==> src/rtl/ca_gen_sequencer_if.sv <==
// rtl/ca_gen_sequencer_if.sv - command, engine and row-stream signal bundle for ca_gen_sequencer
interface ca_gen_sequencer_if #(
    parameter int ACTIVE_CELL = 128,
    parameter int GEN_W       = 16
);
    // host command channel
    logic                   cmd_valid;
    logic                   cmd_ready;
    logic [7:0]             cmd_rule;
    logic [ACTIVE_CELL-1:0] cmd_seed;
    logic [GEN_W-1:0]       cmd_gens;
    logic                   abort;

    // CA engine control and result
    logic                   eng_load;
    logic [7:0]             eng_rule;
    logic [ACTIVE_CELL-1:0] eng_seed;
    logic                   eng_step;
    logic                   eng_done;
    logic [ACTIVE_CELL-1:0] eng_state;

    // generation row stream
    logic                   row_valid;
    logic                   row_ready;
    logic [ACTIVE_CELL-1:0] row_data;
    logic [GEN_W-1:0]       row_gen;
    logic                   row_last;

    // status
    logic                   busy;
    logic                   err_timeout;

    // environment side: host, engine and row consumer
    modport master (
        output cmd_valid, cmd_rule, cmd_seed, cmd_gens, abort,
        output eng_done, eng_state,
        output row_ready,
        input  cmd_ready,
        input  eng_load, eng_rule, eng_seed, eng_step,
        input  row_valid, row_data, row_gen, row_last,
        input  busy, err_timeout
    );

    // sequencer side
    modport slave (
        input  cmd_valid, cmd_rule, cmd_seed, cmd_gens, abort,
        input  eng_done, eng_state,
        input  row_ready,
        output cmd_ready,
        output eng_load, eng_rule, eng_seed, eng_step,
        output row_valid, row_data, row_gen, row_last,
        output busy, err_timeout
    );
endinterface

==> src/rtl/ca_gen_sequencer.sv <==
// rtl/ca_gen_sequencer.sv - job sequencer that loads, steps and streams rows of a 1-D CA engine
module ca_gen_sequencer #(
    parameter int ACTIVE_CELL = 128,
    parameter int GEN_W       = 16,
    parameter int TIMEOUT     = 1024
) (
    input  logic              clk,
    input  logic              reset,
    ca_gen_sequencer_if.slave bus
);
    // timer only needs to reach TIMEOUT-1, the last cycle eng_done is still honoured
    localparam int TIMER_W = $clog2(TIMEOUT);
    localparam logic [TIMER_W-1:0] TIMER_LAST = TIMER_W'(TIMEOUT - 1);

    typedef enum logic [2:0] {
        S_IDLE,
        S_LOAD,
        S_EMIT,
        S_STEP,
        S_WAIT
    } state_t;

    state_t                 state;
    logic                   eng_load_q;
    logic                   eng_step_q;
    logic [7:0]             rule_q;
    logic [ACTIVE_CELL-1:0] seed_q;
    logic [GEN_W-1:0]       gens_q;
    logic [GEN_W-1:0]       gen_cnt;
    logic [TIMER_W-1:0]     timer;
    logic                   row_valid_q;
    logic [ACTIVE_CELL-1:0] row_data_q;
    logic [GEN_W-1:0]       row_gen_q;
    logic                   row_last_q;
    logic                   err_q;

    logic                   cmd_ready_w;
    logic                   cmd_accept;
    logic                   row_accept;

    // a pending abort blocks a new job in the same cycle it is requested
    assign cmd_ready_w = (state == S_IDLE) && !bus.abort;
    assign cmd_accept  = bus.cmd_valid && cmd_ready_w;
    assign row_accept  = row_valid_q && bus.row_ready;

    assign bus.cmd_ready   = cmd_ready_w;
    assign bus.busy        = (state != S_IDLE);
    assign bus.eng_load    = eng_load_q;
    assign bus.eng_step    = eng_step_q;
    assign bus.eng_rule    = rule_q;
    assign bus.eng_seed    = seed_q;
    assign bus.row_valid   = row_valid_q;
    assign bus.row_data    = row_data_q;
    assign bus.row_gen     = row_gen_q;
    assign bus.row_last    = row_last_q;
    assign bus.err_timeout = err_q;

    // job FSM: IDLE -> LOAD -> EMIT -> {STEP -> WAIT -> EMIT}* -> IDLE, all outputs registered
    always_ff @(posedge clk) begin
        if (reset) begin
            state       <= S_IDLE;
            eng_load_q  <= 1'b0;
            eng_step_q  <= 1'b0;
            rule_q      <= '0;
            seed_q      <= '0;
            gens_q      <= '0;
            gen_cnt     <= '0;
            timer       <= '0;
            row_valid_q <= 1'b0;
            row_data_q  <= '0;
            row_gen_q   <= '0;
            row_last_q  <= 1'b0;
            err_q       <= 1'b0;
        end else begin
            eng_load_q <= 1'b0;
            eng_step_q <= 1'b0;

            if (bus.abort && (state != S_IDLE)) begin
                // cancel: drop the row without handshake, launch no engine pulse
                state       <= S_IDLE;
                row_valid_q <= 1'b0;
            end else begin
                case (state)
                    S_IDLE: begin
                        if (cmd_accept) begin
                            rule_q     <= bus.cmd_rule;
                            seed_q     <= bus.cmd_seed;
                            gens_q     <= bus.cmd_gens;
                            gen_cnt    <= '0;
                            err_q      <= 1'b0;
                            row_data_q <= bus.cmd_seed;
                            row_gen_q  <= '0;
                            row_last_q <= (bus.cmd_gens == '0);
                            eng_load_q <= 1'b1;
                            state      <= S_LOAD;
                        end
                    end

                    S_LOAD: begin
                        // seed row is already in row_data, offer it next
                        row_valid_q <= 1'b1;
                        state       <= S_EMIT;
                    end

                    S_EMIT: begin
                        if (row_accept) begin
                            row_valid_q <= 1'b0;
                            if (row_last_q) begin
                                state <= S_IDLE;
                            end else begin
                                eng_step_q <= 1'b1;
                                state      <= S_STEP;
                            end
                        end
                    end

                    S_STEP: begin
                        gen_cnt <= gen_cnt + GEN_W'(1);
                        timer   <= '0;
                        state   <= S_WAIT;
                    end

                    S_WAIT: begin
                        // eng_done takes priority over an expiring timer
                        if (bus.eng_done) begin
                            row_data_q  <= bus.eng_state;
                            row_gen_q   <= gen_cnt;
                            row_last_q  <= (gen_cnt == gens_q);
                            row_valid_q <= 1'b1;
                            state       <= S_EMIT;
                        end else if (timer == TIMER_LAST) begin
                            err_q <= 1'b1;
                            state <= S_IDLE;
                        end else begin
                            timer <= timer + TIMER_W'(1);
                        end
                    end

                    default: begin
                        state       <= S_IDLE;
                        row_valid_q <= 1'b0;
                    end
                endcase
            end
        end
    end
endmodule

==> src/flat_wrapper.sv <==
// flat-port wrapper written by rule: the top's interface ports become plain ports
module ca_gen_sequencer_flat 
#(
    parameter int ACTIVE_CELL = 128,
    parameter int GEN_W       = 16,
    parameter int TIMEOUT     = 1024
)
  (clk, reset, bus_cmd_valid, bus_cmd_rule, bus_cmd_seed, bus_cmd_gens, bus_abort, bus_eng_done, bus_eng_state, bus_row_ready, bus_cmd_ready, bus_eng_load, bus_eng_rule, bus_eng_seed, bus_eng_step, bus_row_valid, bus_row_data, bus_row_gen, bus_row_last, bus_busy, bus_err_timeout);
  ca_gen_sequencer_if #(.ACTIVE_CELL(ACTIVE_CELL), .GEN_W(GEN_W)) bus_i ();
  input  logic clk;
  input  logic reset;
  input wire logic [$bits(bus_i.cmd_valid)-1:0] bus_cmd_valid;
  input wire logic [$bits(bus_i.cmd_rule)-1:0] bus_cmd_rule;
  input wire logic [$bits(bus_i.cmd_seed)-1:0] bus_cmd_seed;
  input wire logic [$bits(bus_i.cmd_gens)-1:0] bus_cmd_gens;
  input wire logic [$bits(bus_i.abort)-1:0] bus_abort;
  input wire logic [$bits(bus_i.eng_done)-1:0] bus_eng_done;
  input wire logic [$bits(bus_i.eng_state)-1:0] bus_eng_state;
  input wire logic [$bits(bus_i.row_ready)-1:0] bus_row_ready;
  output wire logic [$bits(bus_i.cmd_ready)-1:0] bus_cmd_ready;
  output wire logic [$bits(bus_i.eng_load)-1:0] bus_eng_load;
  output wire logic [$bits(bus_i.eng_rule)-1:0] bus_eng_rule;
  output wire logic [$bits(bus_i.eng_seed)-1:0] bus_eng_seed;
  output wire logic [$bits(bus_i.eng_step)-1:0] bus_eng_step;
  output wire logic [$bits(bus_i.row_valid)-1:0] bus_row_valid;
  output wire logic [$bits(bus_i.row_data)-1:0] bus_row_data;
  output wire logic [$bits(bus_i.row_gen)-1:0] bus_row_gen;
  output wire logic [$bits(bus_i.row_last)-1:0] bus_row_last;
  output wire logic [$bits(bus_i.busy)-1:0] bus_busy;
  output wire logic [$bits(bus_i.err_timeout)-1:0] bus_err_timeout;
  assign bus_i.cmd_valid = bus_cmd_valid;
  assign bus_i.cmd_rule = bus_cmd_rule;
  assign bus_i.cmd_seed = bus_cmd_seed;
  assign bus_i.cmd_gens = bus_cmd_gens;
  assign bus_i.abort = bus_abort;
  assign bus_i.eng_done = bus_eng_done;
  assign bus_i.eng_state = bus_eng_state;
  assign bus_i.row_ready = bus_row_ready;
  assign bus_cmd_ready = bus_i.cmd_ready;
  assign bus_eng_load = bus_i.eng_load;
  assign bus_eng_rule = bus_i.eng_rule;
  assign bus_eng_seed = bus_i.eng_seed;
  assign bus_eng_step = bus_i.eng_step;
  assign bus_row_valid = bus_i.row_valid;
  assign bus_row_data = bus_i.row_data;
  assign bus_row_gen = bus_i.row_gen;
  assign bus_row_last = bus_i.row_last;
  assign bus_busy = bus_i.busy;
  assign bus_err_timeout = bus_i.err_timeout;
  ca_gen_sequencer #(.ACTIVE_CELL(ACTIVE_CELL), .GEN_W(GEN_W), .TIMEOUT(TIMEOUT)) u_core (.clk(clk), .reset(reset), .bus(bus_i));
endmodule
==> config.mk <==
export PLATFORM = asap7
export DESIGN_NAME = ca_gen_sequencer_flat
export DESIGN_NICKNAME = d
export VERILOG_FILES = /design/src/rtl/ca_gen_sequencer_if.sv /design/src/rtl/ca_gen_sequencer.sv /design/src/flat_wrapper.sv
export SDC_FILE = /design/constraint.sdc
export NUM_CORES = 1
export LEC_CHECK = 0
export ABC_AREA = 1
export BUFFER_PORTS_ARGS = -buffer_cell BUFx2_ASAP7_75t_R
export CAP_MARGIN = 20
export CORE_ASPECT_RATIO = 2
export CORE_MARGIN = 1
export CORE_UTILIZATION = 54
export CORNER = WC
export CTS_BUF_LIST = BUFx8_ASAP7_75t_R
export DETAILED_ROUTE_END_ITERATION = 7
export PLACE_DENSITY_LB_ADDON = 0.12
export SYNTH_ARGS = -nofsm -noshare
export SYNTH_HDL_FRONTEND = slang
export SYNTH_SLANG_ARGS = --single-unit
==> constraint.sdc <==
# times in ps, capacitances in fF
create_clock -name clk -period 560 [get_ports clk]
set_input_delay 84 -clock clk [delete_from_list [all_inputs] [get_ports clk]]
set_output_delay 84 -clock clk [all_outputs]
set_load 0.5 [all_outputs]
# After elaboration in Yosys (flattened, before gate mapping)
# Index checks and enable logic that the tools add are counted.
# totals
n_memories	0
ff_bits	330
output_inout_bits	287
latchBits	0
inputBits	286
ramBits	0
rom_bits	0
wordCells	83
# op_classes
n_addsub	2
n_shift	0
n_reduce_logical	22
bitwise	5
div	0
n_eq_ne	13
multipliers	0
n_mux	28
n_lt_le_gt_ge	0
# ops
cell	n
$mux 128	2
$pmux 128 s2	1
$pmux 16 s2	2
$mux 16	2
$mux 10	2
$pmux 10 s2	1
$add 16x1->16 const B	1
$eq 16x16->1	1
$logic_not 16->1	1
$pmux 3 s5	1
$mux 3	4
$reduce_and 3->1	4
$add 10x1->10 const B	1
$eq 10x10->1 const B	1
$mux 1	9
$reduce_and 4->1	2
$eq 3x2->1 const B	2
$ne 2x1->1 const B	3
$ne 2x2->1 const B	3
$reduce_bool 2->1	3
$not 1->1	5
$reduce_and 5->1	1
$logic_and 1x1->1	4
$pmux 1 s2	2
other kinds (11)	12

# Longest topological paths before layout
# Gate-level depths: netlist (run 1).
# depth
ltp_word	5
depth_mapped	11
depth_no_buf	9

# Worst setup path after synthesis (run 1)
# OpenSTA, ideal clock, no wires.
# synth_timing
path_kind	register to register
from	reg u_core.state[0]
to	reg u_core.row_data_q[115], in the netlist u_core.bus.row_data[115]
path_buffers	2
arrival_time_ps	431.5
setup_time_ps	28.2
period_less_slack_ps	459.8
path_slack_ps	100.2
stages_incl_launch_ff	9
t_required_ps	531.8
cell_sequence	DFFHQNx1 -> NAND2x2 -> NOR2x1 -> INVx2 -> BUFx2 -> BUFx2 -> AOI21x1 -> AOI21x1 -> OA21x2
# synth_between
elab_chain_cells	5
elab_cells_between_ends	12
classes_between	eq/ne: 3; mux: 1; bitwise: 1; reduce/logical: 7
# synth_lines
item	line_no	text
start: declaration	ca_gen_sequencer.sv:23	state_t state;
start signal: assignment	ca_gen_sequencer.sv:61	state <= S_IDLE;
start signal: assignment	ca_gen_sequencer.sv:80	state <= S_IDLE;
start signal: assignment	ca_gen_sequencer.sv:95	state <= S_LOAD;
$logic_not 3->1	ca_gen_sequencer.sv:42, ca_gen_sequencer.sv:83	
$logic_and 1x1->1	ca_gen_sequencer.sv:42	assign cmd_ready_w = (state == S_IDLE) && !bus.abort;
$logic_and 1x1->1	ca_gen_sequencer.sv:43	assign cmd_accept = bus.cmd_valid && cmd_ready_w;
$ne 2x1->1 (no line)	--	
$reduce_and 4->1 (no line)	--	
end signal: assignment	ca_gen_sequencer.sv:91	row_data_q <= bus.cmd_seed;
end signal: assignment	ca_gen_sequencer.sv:126	row_data_q <= bus.eng_state;
end: declaration	ca_gen_sequencer.sv:32	logic [ACTIVE_CELL-1:0] row_data_q;
# Parallel ways exist; a longest one is shown, timed or not.
# A chain may end at the register's enable or synchronous reset.

# Final worst setup path (run 1)
# layout_timing
from	reg u_core.state[0]
to	reg u_core.row_data_q[86], in the netlist u_core.bus.row_data[86]
# Same word-level chain as after synthesis.

==> metrics, run 1 <==
CP required 668 ps; final count of pins violating max slew 16; Final Worst Setup Slack 26.0 ps; DR DRC count 0; Worst Path Arrival 642 ps; Setup Crit Path Kind flip-flop to flip-flop; fin nets 2,675; Multi-input gate area 104 sq um; Post-DRT Antenna Nets 0; Max Fanout on Critical Path 78; reg2reg setup slack between 20 and 30 ps; Pwr Density 6890 nW/um^2; critical path buffer and inverter count 1; Hold Path Depth 2; CTS tree done; Initial Util 0.546; H-tree depth 2; Register Area a little under 100 sq um; largest net degree at the start of global routing 79; critical path's slowest cell DFFHQNx1; die area 508 sq um; root buf cell BUFx8; failing checks max-slew violations; HP Class input pin to flip-flop; Die W 16.4 um; post-layout min period about 530 ps; Antenna Cells 0; Pleak approximately 3700 nW; Post-CTS Resized 0; layout cell share with drive strength beyond 1 0.488; Final Core Density 0.693; Min-Delay Startpoint bus_cmd_seed[5]; net count after synthesis slightly above 2k; r2r startpoint u_core.state[0]; crit-path cells NAND2x2, NOR2x1, BUFx5, AND2x2, AOI21x1, AOI21x1, OA21x2; gpl congestion approximately 0.6; M3 wire length between 2 and 3 mm; gr ovfl total 0; Peak VDD IR 2.83 mV; CP Capture Type flip-flop; TritonRoute pass-1 iters 4; RSZ-0062 raised after global routing false; WL M2 1.98 mm; clock sinks 330; Max-slew headroom -0.0215; slowest stage delay, CP 102 ps; setup TNS 0 ps; yosys warns 1; Synth Cell Area 225 sq um; routed wire length 6.03 mm; max frequency 1.87 GHz; port bufs 572; r2r worst-path depth 7; clk buf depth 3; WHS Endpoint u_core.bus.eng_seed[5]; synthesized flop and latch total 330; Final Setup Violations 0; total power slightly below 2 mW; outcome finished, violations left; I/O pin count 573; Routed WL per cell 2.29 um; Die Y ~31 um; area delta synth->final 26.9%; CP top delay family simple AND/OR/NAND/NOR gates; clock transition at the registers of the reported paths roughly 23 ps; worst-skew pair later-pin latency about 120 ps; vias in the first global route 16.5k; first-pass GRT wire length 8.97 mm; TritonCTS buffer count 37; Syn Area/Cell 0.130 sq um; detailed-route via count 17.6k; worst-margin pin slew 327 ps; crit path launch type flip-flop; skew final 6.95 ps; post-placement worst setup slack 35.9 ps; WL M4 roughly 1.0 mm; Final Cycle Share 0.954; post-route insts no fill 2,630; final HPWL from detailed placement 4.63 mm; Via density between 6 and 7; maxcap violations 0; Synth cell types 36; core area 413 sq um; RR Endpoint u_core.bus.row_data[86]; most frequent CP cell AOI21x1; sequential area share after synthesis 0.427; Final Hold Vio Count 0; DP Cell Count 2,444; initial DRC count 202; GRT Util Overall 0.138; fill count 2,142; Site Rows about 110; Synth Instances 1,732
worst register-to-register path, stage by stage (launching register included):
cell and delay [ps]:
DFFHQNx1 102, NAND2x2 58, NOR2x1 46, BUFx5 80, AND2x2 147, AOI21x1 28
AOI21x1 25, OA21x2 39
routing by layer:
layer,vias to the layer above,share of wire,global-route usage
M1,6915,-,-
M2,9182,0.33,0.289
M3,1241,0.46,0.270
M4,213,0.17,0.0820
M5,0,0.041,0.0377
M6,0,0,0
M7,-,0,0
layout make-up:
class	instances	share of cell area
sequential	330	0.337
timing repair buffer	736	0.193
multi-input combinational	945	0.364
clock buffer	48	0.0294
inverter	339	0.0526
tap	212	0.0216
clock inverter	20	0.00321
placed cells by master, fill, tap and decap left out, drive strengths merged, types with 2 or more instances in the layout:
master  instances
AND2          145
AND3           13
AO21            7
AO22          152
AOI21         296
AOI22           4
BUF           784
DFFHQN        330
INV           359
NAND2          63
NAND3           7
NOR2           55
OA21          152
OAI21          19
OAI22           4
OR2             2
OR3            10
OR4             2
XNOR2           6
XOR2            4
flip-flops by register name (all words and copies together) (netlist names):
register                cells
u_core.timer               10
u_core.bus.row_last         1
u_core.bus.eng_step         1
u_core.gens_q              16
u_core.bus.row_data       128
u_core.bus.row_gen         16
u_core.bus.eng_load         1
u_core.state                3
u_core.bus.row_valid        1
u_core.gen_cnt             16
u_core.bus.eng_seed       128
u_core.bus.err_timeout      1
u_core.bus.eng_rule         8
logic make-up after synthesis:
kind of cell / Yosys count / share of synthesized area
xor+xnor: 10 / 0.00712
simple gates: 299 / 0.121
flops: 330 / 0.427
buf+inv: 457 / 0.111
compound gates: 636 / 0.334
cell usage after synthesis:
library cell / instances / area share
INVx1: 335 / 0.065
DFFHQNx1: 330 / 0.43
AOI21x1: 296 / 0.15
OA21x2: 152 / 0.069
AND2x2: 145 / 0.056
AO22x1: 80 / 0.047
AO22x2: 72 / 0.047
BUFx2: 63 / 0.020
NAND2x1: 59 / 0.023
NOR2x1: 52 / 0.020
BUFx3: 42 / 0.016
OAI21x1: 19 / 0.0098
AND3x1: 13 / 0.0050
OR3x1: 10 / 0.0039
AO21x1: 7 / 0.0027
NAND3x1: 7 / 0.0050
BUFx4: 6 / 0.0027
XNOR2x2: 6 / 0.0043
AOI22x1: 4 / 0.0026
NAND2x2: 4 / 0.0026
OAI22x1: 4 / 0.0026
XOR2x2: 4 / 0.0028
NOR2x2: 3 / 0.0019
BUFx12f: 2 / 0.0023
BUFx4f: 2 / 0.0010
BUFx5: 2 / 0.0010
INVx2: 2 / 0.00052
OR2x2: 2 / 0.00078
OR4x1: 2 / 0.00091
AND4x1: 1 / 0.00045
AOI211x1: 1 / 0.00078
BUFx6f: 1 / 0.00065
INVx4: 1 / 0.00039
INVx6: 1 / 0.00052
NOR3x1: 1 / 0.00071
OA211x2: 1 / 0.00052
stage by stage:
stage | area, sq um | hold slack [ps]
after floorplan | 225 | 74.8
after global placement | 268 | 77.1
after detailed placement | 268 | 78.5
after CTS | 282 | 0.0157
after global routing | 286 | 0.0586
final | 286 | 5.60
what timing repair did:
item / 4_1_cts / 5_1_grt
hold endpoints to repair: 69 / 49
setup endpoints to repair: 0 / 0
hold buffers: 69 / 49
setup buffers: 0 / 0
where the power goes:
group / leakage (nW) / internal, mW / total [mW] / switching [mW]
logic: 2650 / 0.344 / 0.713 / 0.367
clock network: 167 / 0.232 / 0.421 / 0.189
registers: 887 / 0.797 / 0.837 / 0.0389
total: 3710 / 1.37 / 1.97 / 0.594
worst max path at each step:
stage / from / to / slack, ps / cells after the start
6_report: u_core.state[0] / u_core.bus.row_data[86] / 26 / 7
2_1_floorplan: u_core.state[0] / u_core.bus.row_data[115] / 100 / 8
3_3_place_gp: u_core.state[1] / u_core.timer[8] / 52 / 8
4_1_cts: u_core.state[1] / u_core.timer[6] / 30 / 8
5_1_grt: u_core.state[1] / u_core.timer[4] / 11 / 8
3_5_place_dp: u_core.state[1] / u_core.timer[6] / 36 / 8
No activity file was read; power rests on OpenSTA's default activity.
==> run 2: changes to the inputs <==
- CORE_ASPECT_RATIO: 2 -> 1.75
==> metrics, run 2 (same netlist as run 1, synthesis figures left out) <==
post-placement worst setup slack 32.9 ps (was 35.9 ps); layout cell share with drive strength beyond 1 0.487 (was 0.488); clk buf depth 3 (unchanged); Worst Path Arrival 632 ps (was 642 ps); DR DRC count 0 (unchanged); final instance area 285 sq um (was 286 sq um); maxcap violations 0 (unchanged); die area 506 sq um (was 508 sq um); first-pass GRT wire length 8.95 mm (was 8.97 mm); setup bufs post-CTS 0 (unchanged); commonest non-fill, non-tap cell in the layout BUFx2 (unchanged); Placed Area 268 sq um (about the same); skew final 6.98 ps (was 6.95 ps); Antenna Cells 0 (unchanged); Pleak 3700 nW (was 3710 nW); M3 wire length 2.75 mm (was 2.76 mm); H-tree depth 2 (unchanged); gpl congestion 0.594 (was 0.613); TritonRoute pass-1 iters 4 (unchanged); largest net degree at the start of global routing 73 (was 79); CP required 655 ps (was 668 ps); WL M4 967 um (was 1.04 mm); gr ovfl total 0 (unchanged); total power 1.97 mW (about the same); core area 411 sq um (was 413 sq um); crit path launch type flip-flop (unchanged); outcome finished, final reports clean (was finished, violations left); Die W 17.4 um (was 16.4 um); Max Fanout on Critical Path 62 (was 78); clock sinks 330 (unchanged); WL M2 2.06 mm (was 1.98 mm); post-layout min period 537 ps (was 534 ps); worst-margin pin slew 239 ps (was 327 ps); Die Y 29.0 um (was 30.9 um); final count of pins violating max slew 0 (was 16); Post-DRT Antenna Nets 0 (unchanged); Via density 6.78 (was 6.67); vias in the first global route 16.3k (was 16.5k); Sequential Power Share 0.426 (was 0.425); Peak VDD IR 3.44 mV (was 2.83 mV); Comb pwr share 0.363 (was 0.362); root buf cell BUFx8 (unchanged); worst-skew pair later-pin latency 117 ps (was 116 ps); fin nets 2,673 (was 2,675); max frequency 1.86 GHz (was 1.87 GHz); GRT Util Overall 0.139 (was 0.138); area delta synth->final 26.6% (was 26.9%); port bufs 572 (unchanged); detailed-route via count 17.7k (was 17.6k); Final Worst Setup Slack 22.8 ps (was 26.0 ps); final HPWL from detailed placement 4.67 mm (was 4.63 mm); sw power 0.599 mW (was 0.594 mW); Final Hold Vio Count 0 (unchanged); Pwr Density 6890 nW/um^2 (about the same); CTS tree done (unchanged); clock transition at the registers of the reported paths 23 ps (about the same); most frequent cells in the layout 703 x BUFx2, 352 x INVx1, 330 x DFFHQNx1 (was 703 x BUFx2, 353 x INVx1, 330 x DFFHQNx1); Final Setup Violations 0 (unchanged); internal power consumption 1.36 mW (was 1.37 mW); Site Rows 99 (was 106); I/O pin count 573 (unchanged); Final Cycle Share 0.959 (was 0.954); Initial Util 0.548 (was 0.546); share of power burned in the clock network 0.211 (was 0.213); Switching Fraction 0.305 (was 0.302); Setup Crit Path Kind flip-flop to flip-flop (unchanged); Routed WL per cell 2.33 um (was 2.29 um); HP Class input pin to flip-flop (unchanged); RSZ-0062 raised after global routing false (unchanged); Max-slew headroom 0.254 (was -0.0215); TritonCTS buffer count 38 (was 37); routed wire length 6.08 mm (was 6.03 mm); CP Capture Type flip-flop (unchanged); setup TNS 0 ps (unchanged); initial DRC count 195 (was 202)
==> run 2: changes by cell type in the layout (fill, tap and decap cells not counted), sizes merged <==
cell  change
BUF       -5
INV       +1
==> run 2: path summary, 6_finish.rpt <==
kind	from	cells past startpoint	endpoint	slack (ps)
worst max-delay path	u_core.state[1]	7	u_core.bus.row_data[93]	23
worst min register to register	u_core.timer[9]	1	u_core.timer[9]	78
worst min-delay path	bus_cmd_seed[100]	2	u_core.bus.eng_seed[100]	6
worst max register to register	u_core.state[1]	7	u_core.bus.row_data[93]	23
==> run 2: area by class of cell <==
class	count	area (sq um)
Fill cell	2146	126
Multi-Input combinational cell	945	104
Sequential cell	330	96.2
Timing Repair Buffer	733	55.0
Inverter	339	15.0
Clock buffer	46	8.05
Tap cell	198	5.77
Clock inverter	21	1.01
==> run 2: timing repair <==
action / CTS / global route
gates resized for setup: 0 / 0
hold buffers: 53 / 64
hold endpoints to repair: 53 / 64
==> run 2: worst max-delay path: stages, from the launching register on <==
cell      delay (ps)
DFFHQNx1         103
NAND2x2           46
NOR2x1            67
BUFx5             97
AND2x2            68
AOI21x1           22
AOI21x1           21
OA21x2            36
==> run 2: per-stage QoR <==
step	hold WS [ps]	cells	utilization
after floorplan	74.8	1732	-
after global placement	78.3	2428	0.651
after detailed placement	78.5	2428	0.651
after CTS	0.0673	2548	0.682
after global routing	0.00308	2612	0.693
final	6.15	2612	0.693
==> run 2: metal layers <==
metal / track usage / share of wire / vias up
M1: - / - / 6909
M2: 0.287 / 0.34 / 9368
M3: 0.271 / 0.45 / 1212
M4: 0.0843 / 0.16 / 228
M5: 0.0422 / 0.049 / 2
M6: 0 / 0 / 0
M7: 0 / 0 / -
==> run 2: power by group through the flow <==
stage	Sequential, mW	Combinational [mW]	Clock [mW]
floorplan	0.853	0.475	0
detailed placement	0.857	0.702	0
global placement	0.856	0.696	0
global route	0.843	0.754	0.435
finish	0.837	0.713	0.415
CTS	0.837	0.711	0.417
